--- config.mk ---
export PLATFORM = asap7
export DESIGN_NAME = ada_exu_muldiv
export DESIGN_NICKNAME = d
export VERILOG_FILES = /design/src/rtl/ada_exu_muldiv.sv
export SDC_FILE = /design/constraint.sdc
export NUM_CORES = 1
export LEC_CHECK = 0
export BUFFER_PORTS_ARGS = -buffer_cell BUFx2_ASAP7_75t_R
export CORE_MARGIN = 2
export CORE_UTILIZATION = 63
export CORNER = BC
export DETAILED_ROUTE_END_ITERATION = 12
export HOLD_SLACK_MARGIN = 8.0
export PLACE_DENSITY = 0.84
export SYNTH_ARGS = -nofsm -noshare
export SYNTH_HDL_FRONTEND = slang
export SYNTH_SLANG_ARGS = --single-unit
export TNS_END_PERCENT = 30
--- constraint.sdc ---
# times in ps, capacitances in fF
create_clock -name clk -period 520 [get_ports clk]
set_input_delay 104 -clock clk [delete_from_list [all_inputs] [get_ports clk]]
set_output_delay 104 -clock clk [all_outputs]
set_load 3 [all_outputs]
--- src/rtl/ada_exu_muldiv.sv ---
// Iterative multiply/divide unit for the EX stage: radix-2 shift-add multiply,
// restoring divide, one sign/zero fix-up cycle; owns the HI/LO registers.
module ada_exu_muldiv #(
  parameter int WIDTH = 32
) (
  input  logic             clk,
  input  logic             rst_n,
  input  logic             op_mult,
  input  logic             op_multu,
  input  logic             op_div,
  input  logic             op_divu,
  input  logic             op_mthi,
  input  logic             op_mtlo,
  input  logic             op_mfhi,
  input  logic             op_mflo,
  input  logic [WIDTH-1:0] op_a,
  input  logic [WIDTH-1:0] op_b,
  input  logic             pipe_hold,
  input  logic             flush,
  output logic             exu_stall,
  output logic             busy,
  output logic [WIDTH-1:0] hi,
  output logic [WIDTH-1:0] lo
);

  localparam int CW = $clog2(WIDTH);

  typedef enum logic [1:0] {S_IDLE, S_MUL, S_DIV, S_FIX} state_e;

  state_e             state_q, state_d;
  logic [CW-1:0]      cnt_q, cnt_d;
  logic [2*WIDTH-1:0] acc_q, acc_d;
  logic [WIDTH-1:0]   opd_q, opd_d;      // multiplicand or divisor magnitude
  logic [WIDTH-1:0]   raw_a_q, raw_a_d;
  logic               neg_quo_q, neg_quo_d;
  logic               neg_rem_q, neg_rem_d;
  logic               is_div_q, is_div_d;
  logic               dz_q, dz_d;
  logic [WIDTH-1:0]   hi_q, hi_d;
  logic [WIDTH-1:0]   lo_q, lo_d;

  logic             any_op, start_ok, sgn, sa, sb;
  logic [WIDTH-1:0] mag_a, mag_b;
  logic [WIDTH:0]   mul_sum, rem_sh, rem_trial;
  logic             rem_ge;

  assign any_op    = op_mult | op_multu | op_div | op_divu |
                     op_mthi | op_mtlo  | op_mfhi | op_mflo;
  assign busy      = (state_q != S_IDLE);
  assign exu_stall = busy & any_op;
  assign hi        = hi_q;
  assign lo        = lo_q;

  always_comb begin
    // NOTE: every signal written here gets a default first, so no path leaves
    // one unassigned and no latch is inferred.
    state_d   = state_q;
    cnt_d     = cnt_q;
    acc_d     = acc_q;
    opd_d     = opd_q;
    raw_a_d   = raw_a_q;
    neg_quo_d = neg_quo_q;
    neg_rem_d = neg_rem_q;
    is_div_d  = is_div_q;
    dz_d      = dz_q;
    hi_d      = hi_q;
    lo_d      = lo_q;

    start_ok = !pipe_hold && !flush;
    sgn      = op_mult | op_div;
    sa       = sgn & op_a[WIDTH-1];
    sb       = sgn & op_b[WIDTH-1];
    mag_a    = sa ? (~op_a + 1'b1) : op_a;
    mag_b    = sb ? (~op_b + 1'b1) : op_b;

    mul_sum   = {1'b0, acc_q[2*WIDTH-1:WIDTH]} + {1'b0, (acc_q[0] ? opd_q : '0)};
    rem_sh    = {acc_q[2*WIDTH-1:WIDTH], acc_q[WIDTH-1]};
    rem_trial = rem_sh - {1'b0, opd_q};
    rem_ge    = (rem_sh >= {1'b0, opd_q});

    unique case (state_q)
      S_IDLE: begin
        if (start_ok) begin
          if (op_mult | op_multu | op_div | op_divu) begin
            state_d   = (op_div | op_divu) ? S_DIV : S_MUL;
            is_div_d  = op_div | op_divu;
            cnt_d     = CW'(WIDTH - 1);
            neg_quo_d = sa ^ sb;
            neg_rem_d = sa;
            raw_a_d   = op_a;
            dz_d      = (op_b == '0);
            // Multiply shifts the multiplier out of the low half; divide
            // shifts the dividend into the remainder.
            opd_d     = (op_div | op_divu) ? mag_b : mag_a;
            acc_d     = {{WIDTH{1'b0}}, ((op_div | op_divu) ? mag_a : mag_b)};
          end
          if (op_mthi) hi_d = op_a;
          if (op_mtlo) lo_d = op_a;
        end
      end
      S_MUL: begin
        acc_d = {mul_sum, acc_q[WIDTH-1:1]};
        cnt_d = cnt_q - 1'b1;
        if (cnt_q == '0) state_d = S_FIX;
      end
      S_DIV: begin
        acc_d = {(rem_ge ? rem_trial[WIDTH-1:0] : rem_sh[WIDTH-1:0]),
                 acc_q[WIDTH-2:0], rem_ge};
        cnt_d = cnt_q - 1'b1;
        if (cnt_q == '0) state_d = S_FIX;
      end
      S_FIX: begin
        state_d = S_IDLE;
        if (!is_div_q) begin
          {hi_d, lo_d} = neg_quo_q ? (~acc_q + 1'b1) : acc_q;
        end else if (dz_q) begin
          lo_d = {WIDTH{1'b1}};
          hi_d = raw_a_q;
        end else begin
          lo_d = neg_quo_q ? (~acc_q[WIDTH-1:0] + 1'b1) : acc_q[WIDTH-1:0];
          hi_d = neg_rem_q ? (~acc_q[2*WIDTH-1:WIDTH] + 1'b1)
                           : acc_q[2*WIDTH-1:WIDTH];
        end
      end
      default: state_d = S_IDLE;
    endcase

    // Flush aborts from any state and suppresses the FIX write-back.
    if (flush) begin
      state_d = S_IDLE;
      hi_d    = hi_q;
      lo_d    = lo_q;
    end
  end

  // NOTE: state registers use non-blocking assignments so every flop samples
  // the pre-edge values of the others.
  always_ff @(posedge clk or negedge rst_n) begin
    if (!rst_n) begin
      state_q   <= S_IDLE;
      cnt_q     <= '0;
      acc_q     <= '0;
      opd_q     <= '0;
      raw_a_q   <= '0;
      neg_quo_q <= 1'b0;
      neg_rem_q <= 1'b0;
      is_div_q  <= 1'b0;
      dz_q      <= 1'b0;
      hi_q      <= '0;
      lo_q      <= '0;
    end else begin
      state_q   <= state_d;
      cnt_q     <= cnt_d;
      acc_q     <= acc_d;
      opd_q     <= opd_d;
      raw_a_q   <= raw_a_d;
      neg_quo_q <= neg_quo_d;
      neg_rem_q <= neg_rem_d;
      is_div_q  <= is_div_d;
      dz_q      <= dz_d;
      hi_q      <= hi_d;
      lo_q      <= lo_d;
    end
  end

endmodule

--- asap7_excerpts/config.mk ---
# Some lines of asap7/config.mk
# A value set with ?= is a default, which the design's own settings replace.
export DONT_USE_CELLS          = *x1p*_ASAP7* *xp*_ASAP7*
export DONT_USE_CELLS          += SDF* ICG*
export IO_PLACER_H             ?= M4
export IO_PLACER_V             ?= M5
export PLACE_DENSITY ?= 0.60
export MIN_ROUTING_LAYER       ?= M2
export MIN_CLK_ROUTING_LAYER   ?= M4
export MAX_ROUTING_LAYER       ?= M7
--- asap7_excerpts/tech.lef ---
# Some lines of asap7/lef/asap7_tech_1x_201209.lef
LAYER M1
  TYPE ROUTING ;
  DIRECTION VERTICAL ;
  PITCH 0.036 ;
  WIDTH 0.018 ;
END M1
LAYER M2
  TYPE ROUTING ;
  DIRECTION HORIZONTAL ;
  WIDTH 0.018 ;
  PITCH 0.045 0.036 ;
END M2
LAYER M3
  TYPE ROUTING ;
  DIRECTION VERTICAL ;
  PITCH 0.036 ;
  WIDTH 0.018 ;
END M3
LAYER M4
  TYPE ROUTING ;
  DIRECTION HORIZONTAL ;
  PITCH 0.048 ;
  WIDTH 0.024 ;
END M4
LAYER M5
  TYPE ROUTING ;
  DIRECTION VERTICAL ;
  PITCH 0.048 ;
  WIDTH 0.024 ;
END M5
LAYER M6
  TYPE ROUTING ;
  DIRECTION HORIZONTAL ;
  PITCH 0.064 ;
  WIDTH 0.032 ;
END M6
LAYER M7
  TYPE ROUTING ;
  DIRECTION VERTICAL ;
  PITCH 0.064 ;
  WIDTH 0.032 ;
  TYPE ROUTING ;
  DIRECTION VERTICAL ;
END M7
# Some lines of asap7/lef/asap7sc7p5t_28_R_1x_220121a.lef
SITE asap7sc7p5t
  CLASS CORE ;
  SIZE 0.054 BY 0.270 ;
END asap7sc7p5t
--- asap7_excerpts/setRC.tcl ---
# Some lines of asap7/setRC.tcl
# Resistance in kohm and capacitance in fF, per um of wire. Final timing uses extracted values instead.
set_layer_rc -layer M2 -resistance 4.62311E-02 -capacitance 1.84542E-01
set_layer_rc -layer M3 -resistance 3.63251E-02 -capacitance 1.53955E-01
set_layer_rc -layer M4 -resistance 2.03083E-02 -capacitance 1.89434E-01
set_layer_rc -layer M5 -resistance 1.93005E-02 -capacitance 1.71593E-01
set_layer_rc -layer M6 -resistance 1.18619E-02 -capacitance 1.76146E-01
set_layer_rc -layer M7 -resistance 1.25311E-02 -capacitance 1.47030E-01
set_wire_rc -signal -resistance 3.23151E-02 -capacitance 1.73323E-01
set_wire_rc -clock -resistance 5.13971E-02 -capacitance 1.44549E-01
--- asap7_excerpts/cells.lib ---
/* An excerpt, not the whole library; the values are those that the flow read. Cells: for some kinds
   of gate, the type with the most instances after synthesis of run 1. It also covers part of the
   worst setup path after synthesis of run 1. Delay tables are given for some arcs of that path, cut
   to the rows and columns near its slews and loads. Of an arc's conditions, only those that set its
   delay on the path are kept. All files have the units and conditions of the first. Everything else
   is left out. */
/* asap7/lib/NLDM/asap7sc7p5t_AO_RVT_FF_nldm_211120.lib.gz */
library (asap7sc7p5t_AO_RVT_FF_nldm_211120) {
  delay_model : table_lookup;
  capacitive_load_unit (1,ff);
  leakage_power_unit : "1pW";
  time_unit : "1ps";
  voltage_unit : "1V";
  input_threshold_pct_fall : 50;
  input_threshold_pct_rise : 50;
  nom_temperature : 0;
  nom_voltage : 0.77;
  output_threshold_pct_fall : 50;
  output_threshold_pct_rise : 50;
  slew_lower_threshold_pct_fall : 10;
  slew_lower_threshold_pct_rise : 10;
  slew_upper_threshold_pct_fall : 90;
  slew_upper_threshold_pct_rise : 90;
  operating_conditions (PVT_0P77V_0C) {
    process : 1;
    temperature : 0;
    voltage : 0.77;
  }
  lu_table_template (delay_template_7x7_x1) {
    variable_1 : input_net_transition;
    variable_2 : total_output_net_capacitance;
  }
  cell (AO21x1_ASAP7_75t_R) {
    area : 0.08748;
    leakage_power () {
      value : 82.0151;
    }
    pin (Y) {
      direction : output;
      function : "(A1 * A2) + (B)";
    }
    pin (A1) {
      direction : input;
      capacitance : 0.620008;
      rise_capacitance : 0.620008;
      fall_capacitance : 0.611597;
    }
    pin (A2) {
      direction : input;
      capacitance : 0.634173;
      rise_capacitance : 0.634173;
      fall_capacitance : 0.634001;
    }
    pin (B) {
      direction : input;
      capacitance : 0.634463;
      rise_capacitance : 0.626818;
      fall_capacitance : 0.634463;
    }
  }
  cell (AO32x1_ASAP7_75t_R) {
    area : 0.11664;
    pin (Y) {
      direction : output;
      function : "(A1 * A2 * A3) + (B1 * B2)";
      timing () {
        related_pin : "A3";
        timing_sense : positive_unate;
        timing_type : combinational;
        when : "(A1 * A2 * B1 * !B2)";
        cell_fall (delay_template_7x7_x1) {
          index_1 ("5, 10, 20");
          index_2 ("0.72, 1.44");
          values ( \
            "21.8081, 24.2785", \
            "22.9858, 25.4616", \
            "25.3954, 27.8719" \
          );
        }
      }
    }
    pin (A1) {
      direction : input;
      capacitance : 0.555933;
      rise_capacitance : 0.551033;
      fall_capacitance : 0.555933;
    }
    pin (A2) {
      direction : input;
      capacitance : 0.469737;
      rise_capacitance : 0.469737;
      fall_capacitance : 0.466388;
    }
    pin (A3) {
      direction : input;
      capacitance : 0.517448;
      rise_capacitance : 0.517448;
      fall_capacitance : 0.513832;
    }
    pin (B1) {
      direction : input;
      capacitance : 0.485909;
      rise_capacitance : 0.485159;
      fall_capacitance : 0.485909;
    }
    pin (B2) {
      direction : input;
      capacitance : 0.443089;
      rise_capacitance : 0.443089;
      fall_capacitance : 0.437955;
    }
  }
}
/* asap7/lib/NLDM/asap7sc7p5t_INVBUF_RVT_FF_nldm_220122.lib.gz */
library (asap7sc7p5t_INVBUF_RVT_FF_nldm_211120) {
  lu_table_template (delay_template_7x7_x1) {
    variable_1 : input_net_transition;
    variable_2 : total_output_net_capacitance;
  }
  cell (BUFx2_ASAP7_75t_R) {
    area : 0.0729;
    leakage_power () {
      value : 86.9786;
    }
    pin (Y) {
      direction : output;
      function : "A";
      timing () {
        related_pin : "A";
        timing_sense : positive_unate;
        timing_type : combinational;
        cell_rise (delay_template_7x7_x1) {
          index_1 ("20, 40");
          index_2 ("5.76, 11.52");
          values ( \
            "23.4934, 31.2509", \
            "27.2907, 35.1222" \
          );
        }
      }
    }
    pin (A) {
      direction : input;
      capacitance : 0.577042;
      rise_capacitance : 0.577042;
      fall_capacitance : 0.576706;
    }
  }
}
/* asap7/lib/NLDM/asap7sc7p5t_SIMPLE_RVT_FF_nldm_211120.lib.gz */
library (asap7sc7p5t_SIMPLE_RVT_FF_nldm_250407) {
  lu_table_template (delay_template_7x7) {
    variable_1 : input_net_transition;
    variable_2 : total_output_net_capacitance;
  }
  cell (AND2x2_ASAP7_75t_R) {
    area : 0.08748;
    pin (Y) {
      direction : output;
      function : "(A * B)";
      timing () {
        related_pin : "A";
        timing_sense : positive_unate;
        timing_type : combinational;
        cell_fall (delay_template_7x7) {
          index_1 ("10, 20");
          index_2 ("1.44, 2.88");
          values ( \
            "16.4898, 18.7461", \
            "19.8157, 22.0731" \
          );
        }
      }
    }
    pin (A) {
      direction : input;
      capacitance : 0.565527;
      rise_capacitance : 0.565527;
      fall_capacitance : 0.554236;
    }
    pin (B) {
      direction : input;
      capacitance : 0.577011;
      rise_capacitance : 0.576139;
      fall_capacitance : 0.577011;
    }
  }
  cell (XNOR2x2_ASAP7_75t_R) {
    area : 0.16038;
    cell_leakage_power : 154.365;
    leakage_power () {
      value : 154.365;
    }
    pin (Y) {
      direction : output;
      function : "(A * B) + (!A * !B)";
      timing () {
        related_pin : "B";
        timing_sense : negative_unate;
        timing_type : combinational;
        when : "!A";
        cell_fall (delay_template_7x7) {
          index_1 ("20, 40");
          index_2 ("1.44, 2.88");
          values ( \
            "27.6704, 30.2613", \
            "30.3133, 32.8804" \
          );
        }
      }
    }
    pin (A) {
      direction : input;
      capacitance : 1.08224;
      rise_capacitance : 1.07583;
      fall_capacitance : 1.08224;
    }
    pin (B) {
      direction : input;
      capacitance : 1.01434;
      rise_capacitance : 1.01434;
      fall_capacitance : 0.918217;
    }
  }
}
/* asap7/lib/NLDM/asap7sc7p5t_SEQ_RVT_FF_nldm_220123.lib */
library (asap7sc7p5t_SEQ_RVT_FF_nldm_220123) {
  cell (DFFASRHQNx1_ASAP7_75t_R) {
    area : 0.37908;
    leakage_power () {
      value : 190.671;
    }
    pin (QN) {
      direction : output;
      function : "IQN";
    }
    pin (CLK) {
      direction : input;
      capacitance : 0.503152;
      rise_capacitance : 0.503152;
      fall_capacitance : 0.502958;
    }
    pin (D) {
      direction : input;
      capacitance : 0.623429;
      rise_capacitance : 0.623429;
      fall_capacitance : 0.620511;
    }
    pin (RESETN) {
      direction : input;
      capacitance : 0.802909;
      rise_capacitance : 0.802909;
      fall_capacitance : 0.800303;
    }
    pin (SETN) {
      direction : input;
      capacitance : 1.16446;
      rise_capacitance : 1.16211;
      fall_capacitance : 1.16446;
    }
    ff (IQN,IQNN) {
      clear : "!SETN";
      clocked_on : "CLK";
      next_state : "!D";
      preset : "!RESETN";
    }
  }
}
* Cells and area after synthesis of run 1, for the excerpt's cell types
** Cells by type
- AO21x1 :: number 298, total area 26.069 um^2
- XNOR2x2 :: number 211, total area 33.840 um^2
- DFFASRHQNx1 :: number 203, total area 76.953 um^2
- BUFx2 :: number 196, total area 14.288 um^2
- AND2x2 :: number 155, total area 13.559 um^2
- AO32x1 :: number 31, total area 3.616 um^2
- types not in the excerpt (43) :: number 1323, total area 136.206 um^2
- all cells :: number 2417, total area 304.532 um^2

* Worst setup path after synthesis of run 1, arc by arc
No wires, ideal clock.
** Start of the path
- Kind :: flip-flop to flip-flop
- Launch clock arrival :: 0.0 ps
** Arcs
- DFFASRHQNx1 :: pins CLK to QN, edges rise to rise, input slew 0.0 ps, fanout 2, load capacitance 1.26 fF, cell delay 38.1 ps
- BUFx3 :: pins A to Y, edges rise to rise, input slew 17.2 ps, fanout 10, load capacitance 8.93 fF, cell delay 22.5 ps
- BUFx2 :: pins A to Y, edges rise to rise, input slew 21.0 ps, fanout 10, load capacitance 10.30 fF, cell delay 29.8 ps
- BUFx2 :: pins A to Y, edges rise to rise, input slew 33.4 ps, fanout 10, load capacitance 8.58 fF, cell delay 29.9 ps
- BUFx2 :: pins A to Y, edges rise to rise, input slew 28.7 ps, fanout 10, load capacitance 9.11 fF, cell delay 29.7 ps
- BUFx2 :: pins A to Y, edges rise to rise, input slew 30.1 ps, fanout 10, load capacitance 9.44 fF, cell delay 30.4 ps
- BUFx2 :: pins A to Y, edges rise to rise, input slew 31.1 ps, fanout 10, load capacitance 7.55 fF, cell delay 28.0 ps
- NOR2x1 :: pins B to Y, edges rise to fall, input slew 25.6 ps, fanout 1, load capacitance 1.65 fF, cell delay 13.0 ps
- FAx1 :: pins CI to CON, edges fall to rise, input slew 21.6 ps, fanout 4, load capacitance 4.36 fF, cell delay 37.7 ps
- NOR3x1 :: pins C to Y, edges rise to fall, input slew 67.2 ps, fanout 1, load capacitance 0.53 fF, cell delay 21.5 ps
- AO221x1 :: pins C to Y, edges fall to fall, input slew 22.1 ps, fanout 2, load capacitance 1.46 fF, cell delay 27.4 ps
- AO32x1 :: pins A2 to Y, edges fall to fall, input slew 12.6 ps, fanout 3, load capacitance 2.34 fF, cell delay 27.0 ps
- AO21x1 :: pins A2 to Y, edges fall to fall, input slew 16.4 ps, fanout 2, load capacitance 1.79 fF, cell delay 19.7 ps
- AND2x2 :: pins A to Y, edges fall to fall, input slew 12.3 ps, fanout 3, load capacitance 2.29 fF, cell delay 18.6 ps
- AO222x2 :: pins B1 to Y, edges fall to fall, input slew 9.3 ps, fanout 1, load capacitance 1.20 fF, cell delay 29.9 ps
- OAI22x1 :: pins A1 to Y, edges fall to rise, input slew 10.7 ps, fanout 2, load capacitance 2.25 fF, cell delay 12.8 ps
- XNOR2x2 :: pins B to Y, edges rise to fall, input slew 23.1 ps, fanout 1, load capacitance 0.51 fF, cell delay 26.4 ps
- AO32x1 :: pins A3 to Y, edges fall to fall, input slew 6.3 ps, fanout 1, load capacitance 0.63 fF, cell delay 21.8 ps
- AO21x1 :: pins B to Y, edges fall to fall, input slew 8.6 ps, fanout 1, load capacitance 0.62 fF, cell delay 15.5 ps
** End of the path
- Data arrival time :: 479.6 ps
- Data required time :: 514.6 ps
- Path slack :: 35.0 ps

==> results.txt, run 1 <==
status -> finished with violations
failing checks -> max-slew violations
I/O Pins -> 142
GRT Max-Usage Layer -> M2
hold_sp -> hi[3]$_DFFE_PN0P_
power density cells -> 12900 mW/mm2
DR DRC count -> 0
Slew @ Worst Pin -> 334.6 ps
RSZ-0062 raised after global routing -> false
Setup crit end kind -> flip-flop
antenna-violating nets left -> 0
Slew HR -> -0.04556
worst-path fanout max -> 46
die area -> 675.3 um2
core area -> 473.6 um2
clock slew at reported path FFs -> 14 ps
count of unique library cells instantiated by Yosys -> 49
chip width -> 25.99 um
Clk pwr share -> 0.127
final net count -> 2690
M3 wire length -> 4219 um
initial core utilization -> 0.6431
routing usage on M4 -> 0.06193
clock root buffer master -> BUFx8
Yosys reg bits -> 203
# setup viols final -> 0
Port Buf Inserts -> 141
hold endpoint -> hi[3]$_DFFE_PN0P_
R2R setup slack -> 92 ps
Overflow after GRT -> 0
gr usage total -> 0.1481
Logic pwr share -> 0.637
Pre-Repair DR Iteration Count -> 5
vias per cell -> 9.165
placed cells -> 2755
Reg power frac -> 0.236
placer congestion estimate -> 0.6716
CP Class -> reg -> reg
Pleak -> 193.6 nW
worst skew pair latency -> 67 ps
final core utilization -> 0.6825
drt wl/cell -> 3.134 um
Critical Path Source -> acc_q[0]$_DFFE_PN0P_
number of setup buffers added after CTS -> 0
M4 routed WL -> 1669 um
DRT iter0 DRCs -> 790
Worst R2R Path Depth -> 11
ANT cells -> 0
crit start category -> flip-flop
hold path depth -> 1
worst path required time -> 568 ps
fin. max-slew vios -> 20
Post-Syn Area -> 304.5 um2
post_cts resized -> 0
fraction of layout cells with a size suffix above 1 -> 0.3925
Yosys warnings -> 1
most frequent cells in the layout -> AO21x1 (298), XNOR2x2 (211), DFFASRHQNx1 (203), TIEHIx1 (203), INVx1 (158)
CTS tree -> done
minimum clock period -> 428.5 ps
register area share after synthesis -> 0.2527
Max VDD drop -> 6.843 mV
chip height -> 25.99 um
row count -> 80
number of max-cap violations -> 0
synthesized area per cell -> 0.1260 um2
Global Route M2 Usage -> 0.3198
first-pass GRT wire length -> 12710 um
# hold bufs at CTS -> 0
Post-DP HPWL -> 6663 um
Final Hold Viols -> 0
f_max -> 2334 MHz
WP data arrival -> 477 ps
via count -> 25470
top_reg_cell synth -> DFFASRHQNx1
r2r startpoint -> acc_q[0]$_DFFE_PN0P_
Post-Syn Instances -> 2417
DRT Wirelength -> 8710 um
worst r2r dst -> acc_q[62]$_DFFE_PN0P_
CTS Buf Count -> 14
CTS max path bufs -> 3
post-route insts no fill -> 2779
Final period util -> 0.8240
internal power -> 2.432 mW
Setup TNS -> 0 ps
Switching Share -> 0.4168
Hold WC Path Type -> reg -> reg
commonest non-fill, non-tap cell in the layout -> AO21x1
H-tree depth -> 1
area delta synth->final -> 6.128%
asr flop ratio synth -> 1.000
Fin Clk Skew -> 7.637 ps
M3 Track Usage GR -> 0.3051
M2 wire length -> 2443 um
Sink Count -> 203
vias in the first global route -> 21880
reported net switching power -> 1.738 mW
total power -> 4.170 mW
pin count of the biggest net entering global routing -> 93
-- kinds of logic after synthesis --
logic type	after synthesis	share of synthesized area
other cells	1	0.0001436
xor+xnor	271	0.1428
compound gates	818	0.3000
fa+ha+maj	32	0.01427
buf+inv	362	0.07258
simple gates	730	0.2175
flops	203	0.2527
-- per-stage QoR --
stage / cell area (um2) / hold WS, ps / worst slack [ps]
after global routing: 323.2 / 40.14 / 92.15
after global placement: 316.8 / 38.39 / 92.00
final: 323.2 / 39.59 / 91.53
after CTS: 322.9 / 39.01 / 106.7
after floorplan: 313.4 / 37.24 / 34.98
after detailed placement: 316.8 / 38.81 / 89.40
-- worst max-delay path by stage --
stage / endpoint / depth (start not counted)
floorplan: acc_q[59]$_DFFE_PN0P_ / 18
global placement: acc_q[27]$_DFFE_PN0P_ / 11
detailed placement: acc_q[27]$_DFFE_PN0P_ / 11
CTS: acc_q[62]$_DFFE_PN0P_ / 11
global route: acc_q[62]$_DFFE_PN0P_ / 11
finish: acc_q[62]$_DFFE_PN0P_ / 11
-- routing by layer --
layer,part of all wire,vias up
M7,0.0034,-
M6,0.00057,12
M5,0.039,18
M4,0.19,348
M3,0.48,2834
M2,0.28,13520
M1,-,8740
-- critical path, stage by stage (launching register included) --
cell and delay, ps:
DFFASRHQNx1 75, BUFx3 49, OR2x2 41, XNOR2x2 25, NOR2x1 15, AND4x1 18
OA211x2 27, OR3x1 32, AO21x1 27, AO32x1 23, XNOR2x2 21, AO32x1 17
-- area by class of cell --
cell class	count	area [um2]
multi-input cells	1851	205.4
repair buffers	181	14.22
tie cells	203	8.879
clock buffers	20	5.307
inverters	158	6.911
fillers	2356	150.4
well taps	160	4.666
clock inverters	3	0.8165
flip-flops and latches	203	76.95
-- sequential cells by signal (all words and copies together) (netlist names) --
name	count
acc_q	64
cnt_q	5
dz_q	1
hi	32
is_div_q	1
lo	32
neg_quo_q	1
neg_rem_q	1
opd_q	32
raw_a_q	32
state_q	2
-- synth_stat cells (4+ instances only) --
master / number / area share
AOI211x1: 10 / 0.0057
AND3x1: 94 / 0.027
OR4x1: 19 / 0.0064
NOR2x1: 123 / 0.035
OR5x1: 4 / 0.0015
NOR3x1: 5 / 0.0026
DFFASRHQNx1: 203 / 0.25
AO221x1: 50 / 0.024
AND4x1: 43 / 0.014
MAJx2: 30 / 0.013
NAND2x1: 94 / 0.027
AND2x2: 155 / 0.045
AO21x1: 298 / 0.086
OAI22x1: 8 / 0.0038
INVx1: 158 / 0.023
OR3x1: 79 / 0.023
BUFx2: 196 / 0.047
OA21x2: 124 / 0.042
AO222x2: 15 / 0.0086
OA22x2: 24 / 0.011
OAI21x1: 52 / 0.020
AO22x1: 37 / 0.016
XNOR2x2: 211 / 0.11
OA211x2: 97 / 0.037
XOR2x2: 59 / 0.031
AO32x1: 31 / 0.012
AND5x1: 19 / 0.0073
AOI21x1: 36 / 0.014
OR2x2: 86 / 0.025
AOI22x1: 17 / 0.0081
-- power groups by stage --
stage	Clock (mW)	Sequential, mW	Combinational [mW]
after floorplan	0	0.816	2.44
after global placement	0	0.983	2.59
after detailed placement	0	0.987	2.61
after CTS	0.525	0.976	2.62
after global routing	0.544	0.992	2.73
final	0.528	0.986	2.66
No activity file was read; power rests on OpenSTA's default activity.
==> run 2: changes to the inputs <==
==> constraint.sdc (replaced) <==
# times in ps, capacitances in fF
create_clock -name clk -period 400 [get_ports clk]
set_input_delay 80 -clock clk [delete_from_list [all_inputs] [get_ports clk]]
set_output_delay 80 -clock clk [all_outputs]
set_load 3 [all_outputs]
==> results.txt, run 2 (synthesized netlist as in run 1, its figures left out) <==
pre-CTS setup slack -> -1.043 ps (was 89.40 ps)
Final Hold Viols -> 0 (unchanged)
Clk pwr share -> 0.122 (was 0.127)
# hold bufs at CTS -> 0 (unchanged)
final net count -> 2758 (was 2690)
ANT cells -> 0 (unchanged)
CTS max path bufs -> 3 (unchanged)
R2R setup slack -> 15 ps (was 92 ps)
CP cell instances -> BUFx6f, NOR2x2, FAx1, AOI221x1, AO221x1, AO32x1, AO21x1, AND2x2, AO222x2, OAI22x1, XNOR2x2, AO32x1, AO21x1 (was BUFx3, OR2x2, XNOR2x2, NOR2x1, AND4x1, OA211x2, OR3x1, AO21x1, AO32x1, XNOR2x2, AO32x1)
Pre-Repair DR Iteration Count -> 5 (unchanged)
clock slew at reported path FFs -> 14 ps (about the same)
fraction of layout cells with a size suffix above 1 -> 0.4085 (was 0.3925)
Crit path max-delay family -> compound AO/OA/AOI/OAI gates (was simple AND/OR/NAND/NOR gates)
worst skew pair latency -> 66 ps (was 67 ps)
reported net switching power -> 2.287 mW (was 1.738 mW)
DR DRC count -> 0 (unchanged)
Port Buf Inserts -> 141 (unchanged)
internal power -> 3.209 mW (was 2.432 mW)
Post-DP Area -> 323.0 um2 (was 316.8 um2)
antenna-violating nets left -> 0 (unchanged)
Switching Share -> 0.4161 (was 0.4168)
Fin Clk Skew -> 6.788 ps (was 7.637 ps)
DRT iter0 DRCs -> 973 (was 790)
gr usage total -> 0.1508 (was 0.1481)
power density cells -> 16710 mW/mm2 (was 12900 mW/mm2)
Overflow after GRT -> 0 (unchanged)
core area -> 473.6 um2 (unchanged)
crit start category -> flip-flop (unchanged)
Slowest-stage cell, CP -> DFFASRHQNx1 (unchanged)
Buf/Inv on CP -> 1 (unchanged)
vias per cell -> 9.218 (was 9.165)
DRT Wirelength -> 8912 um (was 8710 um)
post_cts resized -> 0 (unchanged)
Post-DP HPWL -> 6940 um (was 6663 um)
most frequent cells in the layout -> AO21x1 (298), XNOR2x2 (211), DFFASRHQNx1 (203), TIEHIx1 (203), INVx1 (158) (unchanged)
status -> complete, no violations (was finished with violations)
via count -> 26250 (was 25470)
Critical Path Source -> acc_q[0]$_DFFE_PN0P_ (unchanged)
number of max-cap violations -> 0 (unchanged)
area delta synth->final -> 8.000% (was 6.128%)
CP Class -> reg -> reg (unchanged)
clock root buffer master -> BUFx8 (unchanged)
max FFs per register -> 64 (unchanged)
H-tree depth -> 1 (unchanged)
Setup crit end kind -> flip-flop (unchanged)
placer congestion estimate -> 0.6883 (was 0.6716)
Hold WC Path Type -> in -> async (was reg -> reg)
Slew HR -> 0.2432 (was -0.04556)
I/O Pins -> 142 (unchanged)
Setup TNS -> 0 ps (unchanged)
pin count of the biggest net entering global routing -> 70 (was 93)
vias in the first global route -> 22290 (was 21880)
RSZ-0062 raised after global routing -> false (unchanged)
fin. max-slew vios -> 0 (was 20)
r2r startpoint -> acc_q[0]$_DFFE_PN0P_ (unchanged)
Pleak -> 199.2 nW (was 193.6 nW)
chip height -> 25.99 um (unchanged)
Layout fillers -> 2450 (was 2356)
Reg power frac -> 0.213 (was 0.236)
Slew @ Worst Pin -> 242.2 ps (was 334.6 ps)
Logic pwr share -> 0.665 (was 0.637)
CTS tree -> done (unchanged)
Final period util -> 0.9634 (was 0.8240)
commonest non-fill, non-tap cell in the layout -> AO21x1 (unchanged)
initial core utilization -> 0.6431 (unchanged)
CTS Buf Count -> 14 (unchanged)
worst-path fanout max -> 38 (was 46)
WP data arrival -> 441 ps (was 477 ps)
row count -> 80 (unchanged)
minimum clock period -> 385.4 ps (was 428.5 ps)
drt wl/cell -> 3.129 um (was 3.134 um)
slowest stage delay, CP -> 49 ps (was 75 ps)
die area -> 675.3 um2 (unchanged)
chip width -> 25.99 um (unchanged)
post-route worst setup slack -> 14.65 ps (was 91.53 ps)
worst path required time -> 456 ps (was 568 ps)
# setup viols final -> 0 (unchanged)
FF+latch area -> 76.95 um2 (unchanged)
first-pass GRT wire length -> 12900 um (was 12710 um)
area of the multi-input gates -> 205.5 um2 (was 205.4 um2)
Largest Register -> acc_q (unchanged)
f_max -> 2595 MHz (was 2334 MHz)
Sink Count -> 203 (unchanged)
number of setup buffers added after CTS -> 0 (unchanged)
post-route cell area -> 328.9 um2 (was 323.2 um2)
Max VDD drop -> 8.379 mV (was 6.843 mV)
run 2: stage by stage:
step / instances / util / power, mW / hold slack [ps]
5_1_grt: 2848 / 0.6945 / 5.604 / 29.66
3_3_place_gp: 2823 / 0.6822 / 4.721 / 39.44
4_1_cts: 2847 / 0.6940 / 5.425 / 31.69
6_report: 2848 / 0.6945 / 5.495 / 31.76
3_5_place_dp: 2823 / 0.6822 / 4.762 / 40.09
2_1_floorplan: 2619 / - / 4.263 / 37.24
run 2: final cells by class:
class	count	share of cell area
multi-input cells	1851	0.6248
clock buffers	20	0.01583
tie cells	203	0.02700
inverters	158	0.02101
clock inverters	4	0.001153
flip-flops and latches	203	0.2340
well taps	160	0.01419
repair buffers	249	0.06202
run 2: worst paths after layout:
path                            cells after the start                      to
worst min-delay path                                1       lo[0]$_DFFE_PN0P_
max in group asynchronous                           2   acc_q[48]$_DFFE_PN0P_
worst min register to register                      1       hi[2]$_DFFE_PN0P_
min in group clk                                    2  raw_a_q[2]$_DFFE_PN0P_
worst max-delay path                               13   acc_q[59]$_DFFE_PN0P_
worst max register to register                     13   acc_q[59]$_DFFE_PN0P_
run 2: metal layers:
metal  vias up  track usage  routed length, um
M1        8875            -                  -
M7           -            0                  0
M6           0            0                 10
M3        3013       0.3215               4451
M5           7      0.03814                384
M4         344      0.05149               1584
M2       14010       0.3212               2481
run 2: power groups by stage:
stage	clock [mW]	combinational, mW	sequential (mW)
after CTS	0.665	3.60	1.16
after detailed placement	0	3.59	1.18
after global placement	0	3.55	1.17
final	0.670	3.66	1.17
after global routing	0.689	3.74	1.18
after floorplan	0	3.20	1.06
run 2: worst register-to-register path, delay by kind of cell (launching register included):
kind	cells	stage delay, ps
and+or+nand+nor	2	41
DFF	1	49
adders and majority gates	1	41
xor gates and xnor gates	1	28
buffers and inverters	1	23
AOI/OAI and AO/OA	8	194
==> run 3: changes to the inputs <==
--- a/config.mk
+++ b/config.mk
@@ -6,12 +6,14 @@
 export NUM_CORES = 1
 export LEC_CHECK = 0
 export BUFFER_PORTS_ARGS = -buffer_cell BUFx2_ASAP7_75t_R
+export CORE_ASPECT_RATIO = 0.5
 export CORE_MARGIN = 2
 export CORE_UTILIZATION = 63
 export CORNER = BC
 export DETAILED_ROUTE_END_ITERATION = 12
 export HOLD_SLACK_MARGIN = 8.0
 export PLACE_DENSITY = 0.84
+export REMOVE_ABC_BUFFERS = 1
 export SYNTH_ARGS = -nofsm -noshare
 export SYNTH_HDL_FRONTEND = slang
 export SYNTH_SLANG_ARGS = --single-unit
==> results.txt, run 3 (synthesized netlist as in run 1, its figures left out) <==
worst-path fanout max -> 5 (was 38)
f_max -> 2629 MHz (was 2595 MHz)
DRT iter0 DRCs -> 949 (was 973)
most frequent cells in the layout -> AO21x1 (298), XNOR2x2 (211), DFFASRHQNx1 (203), TIEHIx1 (203), INVx1 (158) (unchanged)
fraction of layout cells with a size suffix above 1 -> 0.4096 (was 0.4085)
CTS tree -> done (unchanged)
vias per cell -> 9.154 (was 9.218)
# setup viols final -> 0 (unchanged)
Slowest-stage cell, CP -> DFFASRHQNx1 (unchanged)
Critical Path Source -> acc_q[32]$_DFFE_PN0P_ (was acc_q[0]$_DFFE_PN0P_)
vias in the first global route -> 22110 (was 22290)
die area -> 685.9 um2 (was 675.3 um2)
pin count of the biggest net entering global routing -> 75 (was 70)
Worst R2R Path Depth -> 13 (unchanged)
max FFs per register -> 64 (unchanged)
Layout fillers -> 2458 (was 2450)
Post-DP Area -> 323.6 um2 (was 323.0 um2)
initial core utilization -> 0.6498 (was 0.6431)
M4 routed WL -> 2086 um (was 1584 um)
clock slew at reported path FFs -> 16 ps (was 14 ps)
chip width -> 35.09 um (was 25.99 um)
Pre-Repair DR Iteration Count -> 4 (was 5)
Buf/Inv on CP -> 1 (unchanged)
gr usage total -> 0.1483 (was 0.1508)
r2r startpoint -> acc_q[32]$_DFFE_PN0P_ (was acc_q[0]$_DFFE_PN0P_)
RSZ-0062 raised after global routing -> false (unchanged)
Final Hold Viols -> 0 (unchanged)
CTS Buf Count -> 13 (was 14)
I/O Pins -> 142 (unchanged)
Slew HR -> 0.3794 (was 0.2432)
worst skew pair latency -> 68 ps (was 66 ps)
number of setup buffers added after CTS -> 0 (unchanged)
Largest Register -> acc_q (unchanged)
DRT Wirelength -> 8923 um (was 8912 um)
CTS max path bufs -> 3 (unchanged)
status -> complete, no violations (unchanged)
Max VDD drop -> 6.911 mV (was 8.379 mV)
slowest stage delay, CP -> 57 ps (was 49 ps)
post_cts resized -> 0 (unchanged)
post-route cell area -> 328.9 um2 (about the same)
M2 wire length -> 2566 um (was 2481 um)
chip height -> 19.55 um (was 25.99 um)
clock root buffer master -> BUFx8 (unchanged)
via count -> 25960 (was 26250)
core area -> 468.7 um2 (was 473.6 um2)
number of max-cap violations -> 0 (unchanged)
CP cell instances -> OR3x1, INVx1, FAx1, AOI221x1, AO221x1, AO32x1, AO21x1, AND2x2, AO222x2, OAI22x1, XNOR2x2, AO32x1, AO21x1 (was BUFx6f, NOR2x2, FAx1, AOI221x1, AO221x1, AO32x1, AO21x1, AND2x2, AO222x2, OAI22x1, XNOR2x2, AO32x1, AO21x1)
Slew @ Worst Pin -> 198.6 ps (was 242.2 ps)
total power -> 5.444 mW (was 5.495 mW)
ANT cells -> 0 (unchanged)
Post-DP HPWL -> 6785 um (was 6940 um)
Pleak -> 199.4 nW (was 199.2 nW)
antenna-violating nets left -> 0 (unchanged)
DR DRC count -> 0 (unchanged)
worst r2r dst -> acc_q[59]$_DFFE_PN0P_ (unchanged)
final net count -> 2766 (was 2758)
# hold bufs at CTS -> 0 (unchanged)
WP data arrival -> 441 ps (about the same)
Fin Clk Skew -> 7.670 ps (was 6.788 ps)
Setup TNS -> 0 ps (unchanged)
power density cells -> 16550 mW/mm2 (was 16710 mW/mm2)
first-pass GRT wire length -> 12920 um (was 12900 um)
Sink Count -> 203 (unchanged)
Crit path max-delay family -> compound AO/OA/AOI/OAI gates (unchanged)
R2R setup slack -> 20 ps (was 15 ps)
M3 wire length -> 3969 um (was 4451 um)
crit start category -> flip-flop (unchanged)
fin. max-slew vios -> 0 (unchanged)
Port Buf Inserts -> 141 (unchanged)
minimum clock period -> 380.4 ps (was 385.4 ps)
Final period util -> 0.9511 (was 0.9634)
Hold WC Path Type -> in -> async (unchanged)
Overflow after GRT -> 0 (unchanged)
H-tree depth -> 1 (unchanged)
Setup crit end kind -> flip-flop (unchanged)
row count -> 56 (was 80)
area delta synth->final -> 8.015% (was 8.000%)
worst path required time -> 461 ps (was 456 ps)
drt wl/cell -> 3.146 um (was 3.129 um)
pre-CTS setup slack -> -0.1698 ps (was -1.043 ps)
CP Class -> reg -> reg (unchanged)
placer congestion estimate -> 0.6675 (was 0.6883)
post-route worst setup slack -> 19.56 ps (was 14.65 ps)
commonest non-fill, non-tap cell in the layout -> AO21x1 (unchanged)
==> run 3: cell types whose count changed in the layout (fill, tap and decap cells not counted), moves of 2 or more <==
cell / delta
BUFx6f: +3
BUFx16f: -2
BUFx3: +6
BUFx8: -3
==> run 3: worst max path at each step <==
stage | cells after the start | to
6_report | 13 | acc_q[59]$_DFFE_PN0P_
5_1_grt | 13 | acc_q[59]$_DFFE_PN0P_
4_1_cts | 13 | acc_q[59]$_DFFE_PN0P_
3_5_place_dp | 11 | acc_q[27]$_DFFE_PN0P_
3_3_place_gp | 11 | acc_q[27]$_DFFE_PN0P_
2_1_floorplan | 8 | opd_q[15]$_DFFE_PN0P_
==> run 3: area by class of cell <==
type,instances,area (um2),area share
Multi-Input combinational cell,1851,205.4,0.6246
Sequential cell,203,76.95,0.2339
Timing Repair Buffer,258,21.30,0.06476
Tie cell,203,8.879,0.02699
Inverter,158,6.911,0.02101
Clock buffer,15,4.199,0.01277
Tap cell,141,4.112,0.01250
Clock inverter,7,1.137,0.003457
==> run 3: routing by layer <==
layer	track usage	vias up	share of wire
M6	0.002010	0	0.0036
M2	0.3479	13830	0.29
M5	0.02438	24	0.030
M3	0.2757	2927	0.44
M1	-	8890	-
M4	0.07868	290	0.23
M7	0	-	0
==> run 3: where the power goes <==
part,switching (mW),leakage (nW),total (mW),internal [mW]
clock network,0.317,4.80,0.627,0.311
logic,1.71,171,3.64,1.93
registers,0.263,23.8,1.18,0.917
total,2.29,199,5.44,3.15
==> run 3: through the flow <==
stage          hold slack [ps]  utilization  cells
6_report                 26.32       0.7019   2836
5_1_grt                  23.83       0.7019   2836
4_1_cts                  29.82       0.7019   2836
3_5_place_dp             39.40       0.6905   2814
3_3_place_gp             39.23       0.6901   2813
2_1_floorplan            37.25            -   2415
==> run 3: worst reg2reg max path: stages, from the launching register on <==
cell and delay [ps]:
DFFASRHQNx1 57, OR3x1 24, INVx1 13, FAx1 41, AOI221x1 24, AO221x1 30, AO32x1 30, AO21x1 23
AND2x2 21, AO222x2 32, OAI22x1 16, XNOR2x2 28, AO32x1 23, AO21x1 16
